### src/rtl/pixel_phase_responder.sv
// Responder for the pixel state controller: times exposure, drives the
// ADC ramp, steps the readout row select and returns completion flags.
module pixel_phase_responder #(
  parameter int unsigned EXPOSE_CYCLES = 255,
  parameter int unsigned RAMP_W        = 8,
  parameter int unsigned ROWS          = 4,
  parameter int unsigned ROW_CYCLES    = 2
) (
  input  logic              clk,
  input  logic              state_reset_n,
  input  logic              frame_reset,
  input  logic              expose_enable,
  input  logic              convert,
  input  logic              ADC_reset,
  input  logic              read,
  output logic              expose_finished,
  output logic              ADC_finished,
  output logic [ROWS-1:0]   read_reg,
  output logic              read_done,
  output logic              erase,
  output logic              expose,
  output logic [RAMP_W-1:0] ramp_data
);

  localparam int unsigned RCW = $clog2(ROW_CYCLES + 1);
  localparam logic [15:0] EXP_LAST = 16'(EXPOSE_CYCLES - 1);
  localparam logic [RAMP_W-1:0] RAMP_TOP = '1;
  localparam logic [RAMP_W-1:0] RAMP_PRE = RAMP_TOP - RAMP_W'(1);
  localparam logic [RCW-1:0] ROW_LAST = RCW'(ROW_CYCLES - 1);

  typedef enum logic [2:0] {
    S_IDLE,
    S_ERASE,
    S_EXPOSE,
    S_EXP_DONE,
    S_CONVERT,
    S_CONV_DONE,
    S_READ,
    S_READ_DONE
  } state_t;

  state_t            r_state, w_nxt;
  logic [15:0]       r_exp_cnt, w_exp;
  logic [RAMP_W-1:0] r_ramp, w_ramp;
  logic [RCW-1:0]    r_row_cnt, w_row;
  logic [ROWS-1:0]   r_rsel, w_rsel;
  logic              r_expose, r_erase;
  logic              r_exp_fin, r_adc_fin, r_rd_done;

  always_comb begin
    w_nxt  = r_state;
    w_exp  = r_exp_cnt;
    w_ramp = r_ramp;
    w_row  = r_row_cnt;
    w_rsel = r_rsel;
    if (frame_reset) begin
      w_nxt  = S_ERASE;
      w_exp  = '0;
      w_ramp = '0;
      w_row  = '0;
      w_rsel = '0;
    end else begin
      unique case (r_state)
        S_IDLE: begin
          w_exp  = '0;
          w_ramp = '0;
          w_row  = '0;
          w_rsel = '0;
          if (expose_enable) begin
            w_nxt = S_EXPOSE;
          end else if (convert) begin
            w_nxt = S_CONVERT;
          end else if (read) begin
            w_nxt  = S_READ;
            w_rsel = ROWS'(1);
          end
        end
        S_ERASE: w_nxt = S_IDLE;
        S_EXPOSE: begin
          if (!expose_enable) begin
            w_nxt = S_IDLE;
            w_exp = '0;
          end else if (r_exp_cnt == EXP_LAST) begin
            w_nxt = S_EXP_DONE;
          end else begin
            w_exp = r_exp_cnt + 16'd1;
          end
        end
        S_EXP_DONE: begin
          if (!expose_enable) begin
            w_nxt = S_IDLE;
            w_exp = '0;
          end
        end
        S_CONVERT: begin
          if (!convert) begin
            w_nxt  = S_IDLE;
            w_ramp = '0;
          end else if (r_ramp == RAMP_PRE) begin
            w_nxt  = S_CONV_DONE;
            w_ramp = RAMP_TOP;
          end else begin
            w_ramp = r_ramp + RAMP_W'(1);
          end
        end
        S_CONV_DONE: begin
          if (!convert) begin
            w_nxt  = S_IDLE;
            w_ramp = '0;
          end
        end
        S_READ: begin
          if (!read) begin
            w_nxt  = S_IDLE;
            w_row  = '0;
            w_rsel = '0;
          end else if (r_row_cnt == ROW_LAST) begin
            w_row = '0;
            if (r_rsel[ROWS-1]) begin
              w_nxt  = S_READ_DONE;
              w_rsel = '0;
            end else begin
              w_rsel = r_rsel << 1;
            end
          end else begin
            w_row = r_row_cnt + RCW'(1);
          end
        end
        S_READ_DONE: if (!read) w_nxt = S_IDLE;
        default: w_nxt = S_IDLE;
      endcase
      // ADC clear outranks the conversion phase's own transitions
      if (ADC_reset) begin
        w_ramp = '0;
        if (r_state == S_CONVERT || r_state == S_CONV_DONE)
          w_nxt = S_IDLE;
      end
    end
  end

  always_ff @(posedge clk or negedge state_reset_n) begin
    if (!state_reset_n) begin
      r_state   <= S_IDLE;
      r_exp_cnt <= '0;
      r_ramp    <= '0;
      r_row_cnt <= '0;
      r_rsel    <= '0;
      r_expose  <= 1'b0;
      r_erase   <= 1'b0;
      r_exp_fin <= 1'b0;
      r_adc_fin <= 1'b0;
      r_rd_done <= 1'b0;
    end else begin
      r_state   <= w_nxt;
      r_exp_cnt <= w_exp;
      r_ramp    <= w_ramp;
      r_row_cnt <= w_row;
      r_rsel    <= w_rsel;
      r_expose  <= (w_nxt == S_EXPOSE);
      r_erase   <= (w_nxt == S_ERASE);
      r_exp_fin <= (w_nxt == S_EXP_DONE);
      r_adc_fin <= (w_nxt == S_CONV_DONE);
      r_rd_done <= (w_nxt == S_READ_DONE);
    end
  end

  assign expose          = r_expose;
  assign erase           = r_erase;
  assign expose_finished = r_exp_fin;
  assign ADC_finished    = r_adc_fin;
  assign read_done       = r_rd_done;
  assign read_reg        = r_rsel;
  assign ramp_data       = r_ramp;

endmodule

### config.mk
export PLATFORM = ihp-sg13g2
export DESIGN_NAME = pixel_phase_responder
export DESIGN_NICKNAME = d
export VERILOG_FILES = /design/src/rtl/pixel_phase_responder.sv
export SDC_FILE = /design/constraint.sdc
export NUM_CORES = 1
export LEC_CHECK = 0
export ABC_AREA = 0
export BUFFER_PORTS_ARGS = -buffer_cell sg13g2_buf_4
export CORE_MARGIN = 22
export CORE_UTILIZATION = 50
export DETAILED_ROUTE_END_ITERATION = 8
export GPL_ROUTABILITY_DRIVEN = 0
export PLACE_DENSITY = 0.69
export SKIP_LAST_GASP = 1
export SLEW_MARGIN = 20
export SYNTH_ARGS = -nofsm -noshare
export SYNTH_HDL_FRONTEND = slang
export SYNTH_SLANG_ARGS = --single-unit
### constraint.sdc
create_clock -name clk -period 1.6 [get_ports clk]
set_input_delay 0.32 -clock clk [delete_from_list [all_inputs] [get_ports clk]]
set_output_delay 0.32 -clock clk [all_outputs]
set_load 0.05 [all_outputs]
==> impl_metrics.toml, run 1 <==
[run_status]
status = "complete, no violations"

[setup_path]
rr_endpoint = "r_exp_cnt[14]"
required_ns = 1.71
ff2ff_path_depth = 6
cp_slowest_cell = "dfrbpq_1"
max_stage_delay_ns = 0.22
end_kind = "flop"
cp_max_fo = 8
crit_arrival_ns = 1.43
r2r_start = "r_exp_cnt[4]"
critical_path_class = "flop to flop"
critPathTopFamily = "simple AND/OR/NAND/NOR gates"
crit_buf_inv = 1
critical_path_depth = 6
ff2ff_setup_slack_ns = 0.28
start_kind = "flop"
cp_cell_sequence = "and3_1, nand4_1, nor2_1, a21o_2, buf_1, a21o_1"

[route]
routed-via-count = 1771
viasPerCell = 6.19
drc = 0
drtAntennaViolNets = 0
first_pass_iters = 4
routed_wl_mm = 6.57
drtIter0Drc = 88
detail_route.wl_per_cell_um = 23.0

[cts]
clk_latency_ns = 0.22
cts_setup_buffers = 0
clock_sinks = 38
clock_path_buffers = 2
cts_buffers = 9
clk_pin_slew_ns = 0.04
ctsResizeCount = 0
cts_root_buf = "buf_4"
htreeDepth = 3
cts_hold_buf = 0
cts_tree = "built"

[sta]
slew_headroom_pct = 87.6
drv_fanout = 0
fmax_ghz = 0.755
finalSetupTns_ns = 0
hold_viol = 0
setup-violations-final = 0
rsz0062_at_grt = "no"
fin_crit_ns = 1.32
worst_slew_pin_slew_ns = 0.310
slew_viol_final = 0
skew_ns = 0.00528
finalCritPeriodShare_pct = 82.8

[yosys]
synth_warnings = 1
yosys-top-cells-area = "dfrbpq_1 47%, o21ai_1 5.3%, a21oi_1 4.9%, a21o_1 3.9%, nand2_1 3.7%"
ys_seq_elements = 38
syn_nets = 251
netlist.top_cell.by_area = "dfrbpq_1"
ys.flop_type = "dfrbpq_1"
yosys.area.top_type_share_pct = 47.5
syn_inst = 244
syn-cell-area_um2 = 3920
syn_avg_cell_area_um2 = 16.1
yosysSeqAreaShare_pct = 47.5
yosys.cell_types.count = 32
yosys-top-cells-count = "38 x dfrbpq_1, 23 x o21ai_1, 21 x a21oi_1, 20 x nand2_1, 16 x nor2_1"
yosysMostFrequentCell = "dfrbpq_1"

[place]
io_buffers = 23
place_inst = 275
dp_hpwl_mm = 4.97

[grt]
grt_pass1_wl_mm = 10.6
track_usage_pct = 5.39
grt_pass1_vias = 1764
grt-ovfl-total = 0
use_metal3_pct = 7.44
antenna_found_initial = 0
gr-usage-metal4_pct = 0
use_metal2_pct = 15.1
grt-busiest-layer = "Metal2"
grt_max_degree = 9

[die]
tap_cells = 0
chipWidth_um = 133
boundaryPins = 24
dieHeight_um = 133
initial_core_util_pct = 51.1
core_um2 = 7680
rows = 23
die_area_um2 = 17600

[min_path]
hold_depth = 2
hp-class = "flop to flop"
hold_path_end = "r_row_cnt[1]"
min_from = "r_row_cnt[1]"

[finish]
nets = 293
n_fill_cell = 432
drive_gt1_share_pct = 12.6
largest_reg_flops = 16
n_antenna_cell = 0
ff_latch_area_um2 = 1860
syn_to_final_growth_pct = 11.6
final-instance-count-excl-fill = 286
multi_input_area_um2 = 1830

[power]
power_density_nw_per_um2 = 426
ir_worst_vdd_uv = 2210
p_leak_nw = 226

[flow_run]
cap_violations = 0
==> routing by layer <==
layer	wire [µm]	part of all wire [%]	vias to the layer above
Metal5	0	0	-
Metal4	34	0.52	0
Metal3	2580	39	9
Metal2	3960	60	794
Metal1	-	-	968
==> how the worst max path moves through the flow <==
stage,end,slack [ns],start
after floorplan,read_done,0.42,ramp_data[2]
after global placement,r_exp_cnt[5],0.32,expose_enable
after detailed placement,r_exp_cnt[5],0.29,r_exp_cnt[4]
after CTS,r_exp_cnt[3],0.27,r_exp_cnt[4]
after global routing,r_exp_cnt[5],0.19,r_exp_cnt[4]
final,r_exp_cnt[14],0.28,r_exp_cnt[4]
==> cell type report <==
type / instances / area share [%]
multi-input combinational: 181 / 41.7
timing repair buffer: 42 / 10.8
clock inverter: 2 / 0.249
sequential: 38 / 42.5
clock buffer: 9 / 2.99
inverter: 14 / 1.74
==> tightest hold or removal path, delay by kind of cell (launching register included) <==
kind,cells,cell delay [ns]
and+or+nand+nor,1,0.03
buffers and inverters,1,0.03
DFF,1,0.18
==> cell families after synthesis <==
| logic type | after synthesis | share of synthesized area [%] |
|---|---|---|
| AO/OA/AOI/OAI | 63 | 16.4 |
| XOR/XNOR | 5 | 1.85 |
| buffers and inverters | 25 | 5.97 |
| flip-flops | 38 | 47.5 |
| multiplexers | 5 | 2.31 |
| AND/OR/NAND/NOR | 108 | 26.0 |
==> power by group <==
group          internal, mW  switching, mW
sequential             1.30        0.00770
clock                 0.210          0.214
combinational        0.0487         0.0876
==> through the flow <==
stage / utilization [%] / hold WS [ns] / cell area, µm² / power [mW] / setup WS [ns]
6_report: 57.0 / 0.275 / 4380 / 1.86 / 0.276
5_1_grt: 57.0 / 0.286 / 4380 / 1.93 / 0.187
4_1_cts: 57.0 / 0.278 / 4380 / 1.88 / 0.267
3_5_place_dp: 55.2 / 0.265 / 4230 / 1.46 / 0.292
3_3_place_gp: 55.2 / 0.259 / 4230 / 1.46 / 0.318
2_1_floorplan: - / 0.251 / 3920 / 1.41 / 0.423
==> cells in the final DEF (no fill, tap or decap), drive strengths merged <==
master  count
inv        16
a221oi      2
nand3       3
nor2b       6
buf        51
mux2        5
and2        8
a22oi       3
or2         5
nand2b     12
nor3        9
nand4       7
a21oi      22
and3        4
xnor2       3
or3         8
xor2        2
nand3b      2
and4        4
nand2      20
a21o       13
dfrbpq     38
nor4        4
o21ai      23
nor2       16
Power figures use the tool's default switching activity.
==> inputs of run 2 (changes only) <==
==> constraint.sdc (replaced) <==
create_clock -name clk -period 1.25 [get_ports clk]
set_input_delay 0.25 -clock clk [delete_from_list [all_inputs] [get_ports clk]]
set_output_delay 0.25 -clock clk [all_outputs]
set_load 0.05 [all_outputs]
==> impl_metrics.toml, run 2 (synthesized netlist as in run 1, its figures left out) <==
[route]
routed_wl_mm = 6.64
first_pass_iters = 4
drtAntennaViolNets = 0
viasPerCell = 6.12
routed-via-count = 1817
detail_route.wl_per_cell_um = 22.3
drtIter0Drc = 95
drc = 0

[sta]
worst_slew_pin_slew_ns = 0.296
fmax_ghz = 0.850
rsz0062_at_grt = "no"
setup_ws_ns = 0.0739
slew_viol_final = 0
fin_crit_ns = 1.18
drv_fanout = 0
setup-violations-final = 0
whs_ns = 0.180
slew_headroom_pct = 88.2
hold_viol = 0
skew_ns = 0.00470
finalCritPeriodShare_pct = 94.1
finalSetupTns_ns = 0

[die]
dieHeight_um = 133
boundaryPins = 24
initial_core_util_pct = 51.1
die_area_um2 = 17600
chipWidth_um = 133
rows = 23
core_um2 = 7680
tap_cells = 0

[cts]
cts_setup_buffers = 0
cts_hold_buf = 0
clock_sinks = 38
htreeDepth = 3
ctsResizeCount = 0
cts_tree = "built"
cts_buffers = 9
cts_root_buf = "buf_4"
clk_latency_ns = 0.22
clk_pin_slew_ns = 0.04
clock_path_buffers = 2

[finish]
n_antenna_cell = 0
drive_gt1_share_pct = 14.8
nets = 304
syn_to_final_growth_pct = 14.9
layout_common_cells = "38 x dfrbpq_1, 32 x buf_4, 24 x buf_1, 23 x o21ai_1"
final_area_um2 = 4510
final_common_cell = "dfrbpq_1"
largest_reg_flops = 16

[place]
dp_worst_setup_slack_ns = 0.0862
place_area_um2 = 4350
dp_hpwl_mm = 5.19
io_buffers = 23

[grt]
grt_pass1_wl_mm = 10.8
track_usage_pct = 5.48
grt-ovfl-total = 0
grt_max_degree = 9
antenna_found_initial = 0
grt_pass1_vias = 1869

[setup_path]
start_kind = "flop"
cp_max_fo = 7
crit_arrival_ns = 1.28
max_stage_delay_ns = 0.28
end_kind = "flop"
cp-startpoint = "r_exp_cnt[0]"
cp_slowest_cell = "and4_1"
rr_endpoint = "r_exp_cnt[12]"
ff2ff_setup_slack_ns = 0.07
ff2ff_path_depth = 6
r2r_start = "r_exp_cnt[0]"
critical_path_class = "flop to flop"
cp_cell_sequence = "and4_1, buf_1, nand4_1, nand2b_1, a21oi_1, a21o_1"
required_ns = 1.36

[flow_run]
cap_violations = 0

[min_path]
hold_path_end = "r_state[1]"
hold_depth = 2
min_from = "frame_reset"
hp-class = "input pin to flop"

[power]
ir_worst_vdd_uv = 6850
power_density_nw_per_um2 = 533
p_leak_nw = 223

[run_status]
status = "complete, no violations"
[run 2: cell types whose count changed in the layout (fill, tap and decap cells not counted), sizes merged]
cell	delta
buf	+11
[run 2: final cells by class]
cell class | count | area (µm²)
fillers | 403 | 3170
flip-flops and latches | 38 | 1860
multi-input cells | 181 | 1830
repair buffers | 53 | 591
clock buffers | 9 | 131
inverters | 14 | 76.2
clock inverters | 2 | 10.9
[run 2: critical path: cells and delay by family, from the launching register on]
family	cells	cell delay [ns]
AO/OA/AOI/OAI	2	0.16
buffers and inverters	1	0.13
flip-flops	1	0.24
AND/OR/NAND/NOR	3	0.53
[run 2: worst max path at each step]
| stage | end | slack [ns] |
|---|---|---|
| 2_1_floorplan | read_done | 0.07 |
| 3_3_place_gp | read_done | 0.1 |
| 3_5_place_dp | ramp_data[0] | 0.09 |
| 4_1_cts | r_exp_cnt[14] | 0.08 |
| 5_1_grt | r_exp_cnt[14] | 0.007 |
| 6_report | r_exp_cnt[12] | 0.07 |
[run 2: power by group]
part | internal (mW) | switching, mW
clock network | 0.268 | 0.273
registers | 1.66 | 0.0125
logic | 0.0754 | 0.112
total | 2.00 | 0.397
[run 2: routing by layer]
metal / track usage [%] / wire length, µm / share of wire (%) / up-vias
Metal5: 0 / 0 / 0 / -
Metal3: 8.29 / 2650 / 40 / 23
Metal4: 0 / 110 / 1.7 / 0
Metal2: 14.4 / 3880 / 58 / 806
Metal1: - / - / - / 988
[run 2: through the flow]
step	instances	total power [mW]	utilization (%)
finish	297	2.40	58.7
floorplan	244	1.80	-
global placement	286	1.88	56.7
detailed placement	286	1.88	56.7
global route	297	2.48	58.7
CTS	297	2.42	58.6
==> inputs of run 3 (changes only) <==
--- a/config.mk
+++ b/config.mk
@@ -8,10 +8,10 @@
 export ABC_AREA = 0
 export BUFFER_PORTS_ARGS = -buffer_cell sg13g2_buf_4
 export CORE_MARGIN = 22
-export CORE_UTILIZATION = 50
+export CORE_UTILIZATION = 40
 export DETAILED_ROUTE_END_ITERATION = 8
 export GPL_ROUTABILITY_DRIVEN = 0
-export PLACE_DENSITY = 0.69
+export PLACE_DENSITY = 0.57
 export SKIP_LAST_GASP = 1
 export SLEW_MARGIN = 20
 export SYNTH_ARGS = -nofsm -noshare
==> constraint.sdc (replaced) <==
create_clock -name clk -period 1.1 [get_ports clk]
set_input_delay 0.22 -clock clk [delete_from_list [all_inputs] [get_ports clk]]
set_output_delay 0.22 -clock clk [all_outputs]
set_load 0.05 [all_outputs]
==> impl_metrics.toml, run 3 (synthesized netlist as in run 1, its figures left out) <==
[grt]
antenna_found_initial = 0
grt-ovfl-total = 0
track_usage_pct = 5.25
grt_pass1_vias = 2007
grt_pass1_wl_mm = 11.8
grt_max_degree = 9

[route]
metal2_length_mm = 4.29
drc = 0
first_pass_iters = 4
drtAntennaViolNets = 0
metal4_length_um = 108
wl_metal3_mm = 3.02
detail_route.wl_per_cell_um = 22.1
routed-via-count = 1955
viasPerCell = 5.82
routed_wl_mm = 7.42
drtIter0Drc = 84

[sta]
slew_viol_final = 0
setup_ws_ns = -0.0208
fin_crit_ns = 1.12
hold_viol = 0
slew_headroom_pct = 87.6
skew_ns = 0.00691
setup-violations-final = 4
finalCritPeriodShare_pct = 102
fmax_ghz = 0.892
finalSetupTns_ns = -0.0363
drv_fanout = 0
rsz0062_at_grt = "yes"
worst_slew_pin_slew_ns = 0.312

[setup_path]
cp-startpoint = "r_exp_cnt[0]"
cp_max_fo = 4
critical_path_class = "flop to flop"
start_kind = "flop"
rr_endpoint = "r_exp_cnt[10]"
crit_arrival_ns = 1.24
end_kind = "flop"
ff2ff_setup_slack_ns = -0.02
r2r_start = "r_exp_cnt[0]"
required_ns = 1.22
ff2ff_path_depth = 6
critical_path.endpoint = "r_exp_cnt[10]"

[finish]
drive_gt1_share_pct = 23.8
nets = 338
largest_reg_flops = 16
syn_to_final_growth_pct = 26.7
n_antenna_cell = 0
final_common_cell = "buf_1"
layout_common_cells = "52 x buf_1, 33 x buf_4, 24 x dfrbpq_1, 23 x o21ai_1, 19 x a21oi_1"

[power]
power_density_nw_per_um2 = 573
ir_worst_vdd_uv = 4850
combPwrFrac_pct = 8.6
power.switching_mw = 0.497
intPower_mw = 2.35
switching_share_pct = 17.5
p_clk_share_pct = 24.6
p_seq_share_pct = 66.8
p_leak_nw = 321

[place]
dp_hpwl_mm = 5.54
dp_worst_setup_slack_ns = -0.0659
io_buffers = 23

[cts]
clock_sinks = 38
htreeDepth = 3
clk_latency_ns = 0.24
clk_pin_slew_ns = 0.05
clock_path_buffers = 2
cts_root_buf = "buf_4"
cts_hold_buf = 0
cts_tree = "built"
cts_buffers = 9

[die]
chipWidth_um = 143
tap_cells = 0
core_um2 = 9720
rows = 26
die_area_um2 = 20500
boundaryPins = 24
initial_core_util_pct = 40.3
dieHeight_um = 143

[flow_run]
cap_violations = 0

[min_path]
hp-class = "input pin to flop"

[run_status]
status = "complete, but fails checks"
violations = "setup timing"
==> run 3: critical path, stage by stage, from the launching register on <==
cell,delay [ns]
dfrbpq_2,0.19
buf_2,0.08
and4_2,0.20
buf_1,0.09
and4_1,0.16
nand3b_1,0.13
mux2_1,0.16
==> run 3: what timing repair did <==
| action | CTS | global route |
|---|---|---|
| gates resized for setup | 12 | 20 |
| pin swaps | 7 | 14 |
| setup endpoints to repair | 19 | 26 |
| gates cloned | 0 | 0 |
| setup buffers | 5 | 6 |
==> run 3: power groups by stage <==
stage                     sequential (mW)  combinational, mW  clock (mW)
final                                1.90              0.245       0.701
after global routing                 1.90              0.266       0.776
after CTS                            1.90              0.236       0.721
after detailed placement             1.92              0.232           0
after global placement               1.92              0.232           0
after floorplan                      1.93              0.114           0
==> run 3: through the flow <==
stage / area (µm²) / hold WS (ns) / total power, mW / util [%] / std cells
2_1_floorplan: 3930 / 0.251 / 2.05 / - / 244
3_3_place_gp: 4580 / 0.263 / 2.15 / 47.2 / 312
3_5_place_dp: 4580 / 0.261 / 2.15 / 47.2 / 312
4_1_cts: 4860 / 0.141 / 2.86 / 50.0 / 333
5_1_grt: 4970 / 0.135 / 2.94 / 51.1 / 336
6_report: 4970 / 0.148 / 2.85 / 51.1 / 336
==> run 3: per-layer routing <==
layer   share of wire [%]  GRT usage [%]
Metal2                 58           13.7
Metal5                  0              0
Metal4                1.5              0
Metal3                 41           8.01
==> run 3: how the worst min path moves through the flow <==
stage                 start      endpoint  slack (ns)  depth (start not counted)
3_5_place_dp   r_row_cnt[1]  r_row_cnt[1]        0.26                          2
3_3_place_gp   r_row_cnt[1]  r_row_cnt[1]        0.26                          2
4_1_cts         frame_reset    r_state[1]        0.14                          2
2_1_floorplan  r_row_cnt[1]  r_row_cnt[1]        0.25                          2
6_report        frame_reset    r_state[1]        0.15                          2
5_1_grt         frame_reset    r_state[1]        0.14                          2
==> run 3: layout make-up <==
type                       instances  area [µm²]
clock buffer                      14         167
clock inverter                     2        10.9
fill                             582        4750
inverter                          14        76.2
multi-input combinational        181        1890
sequential                        38        1890
timing repair buffer              87         936
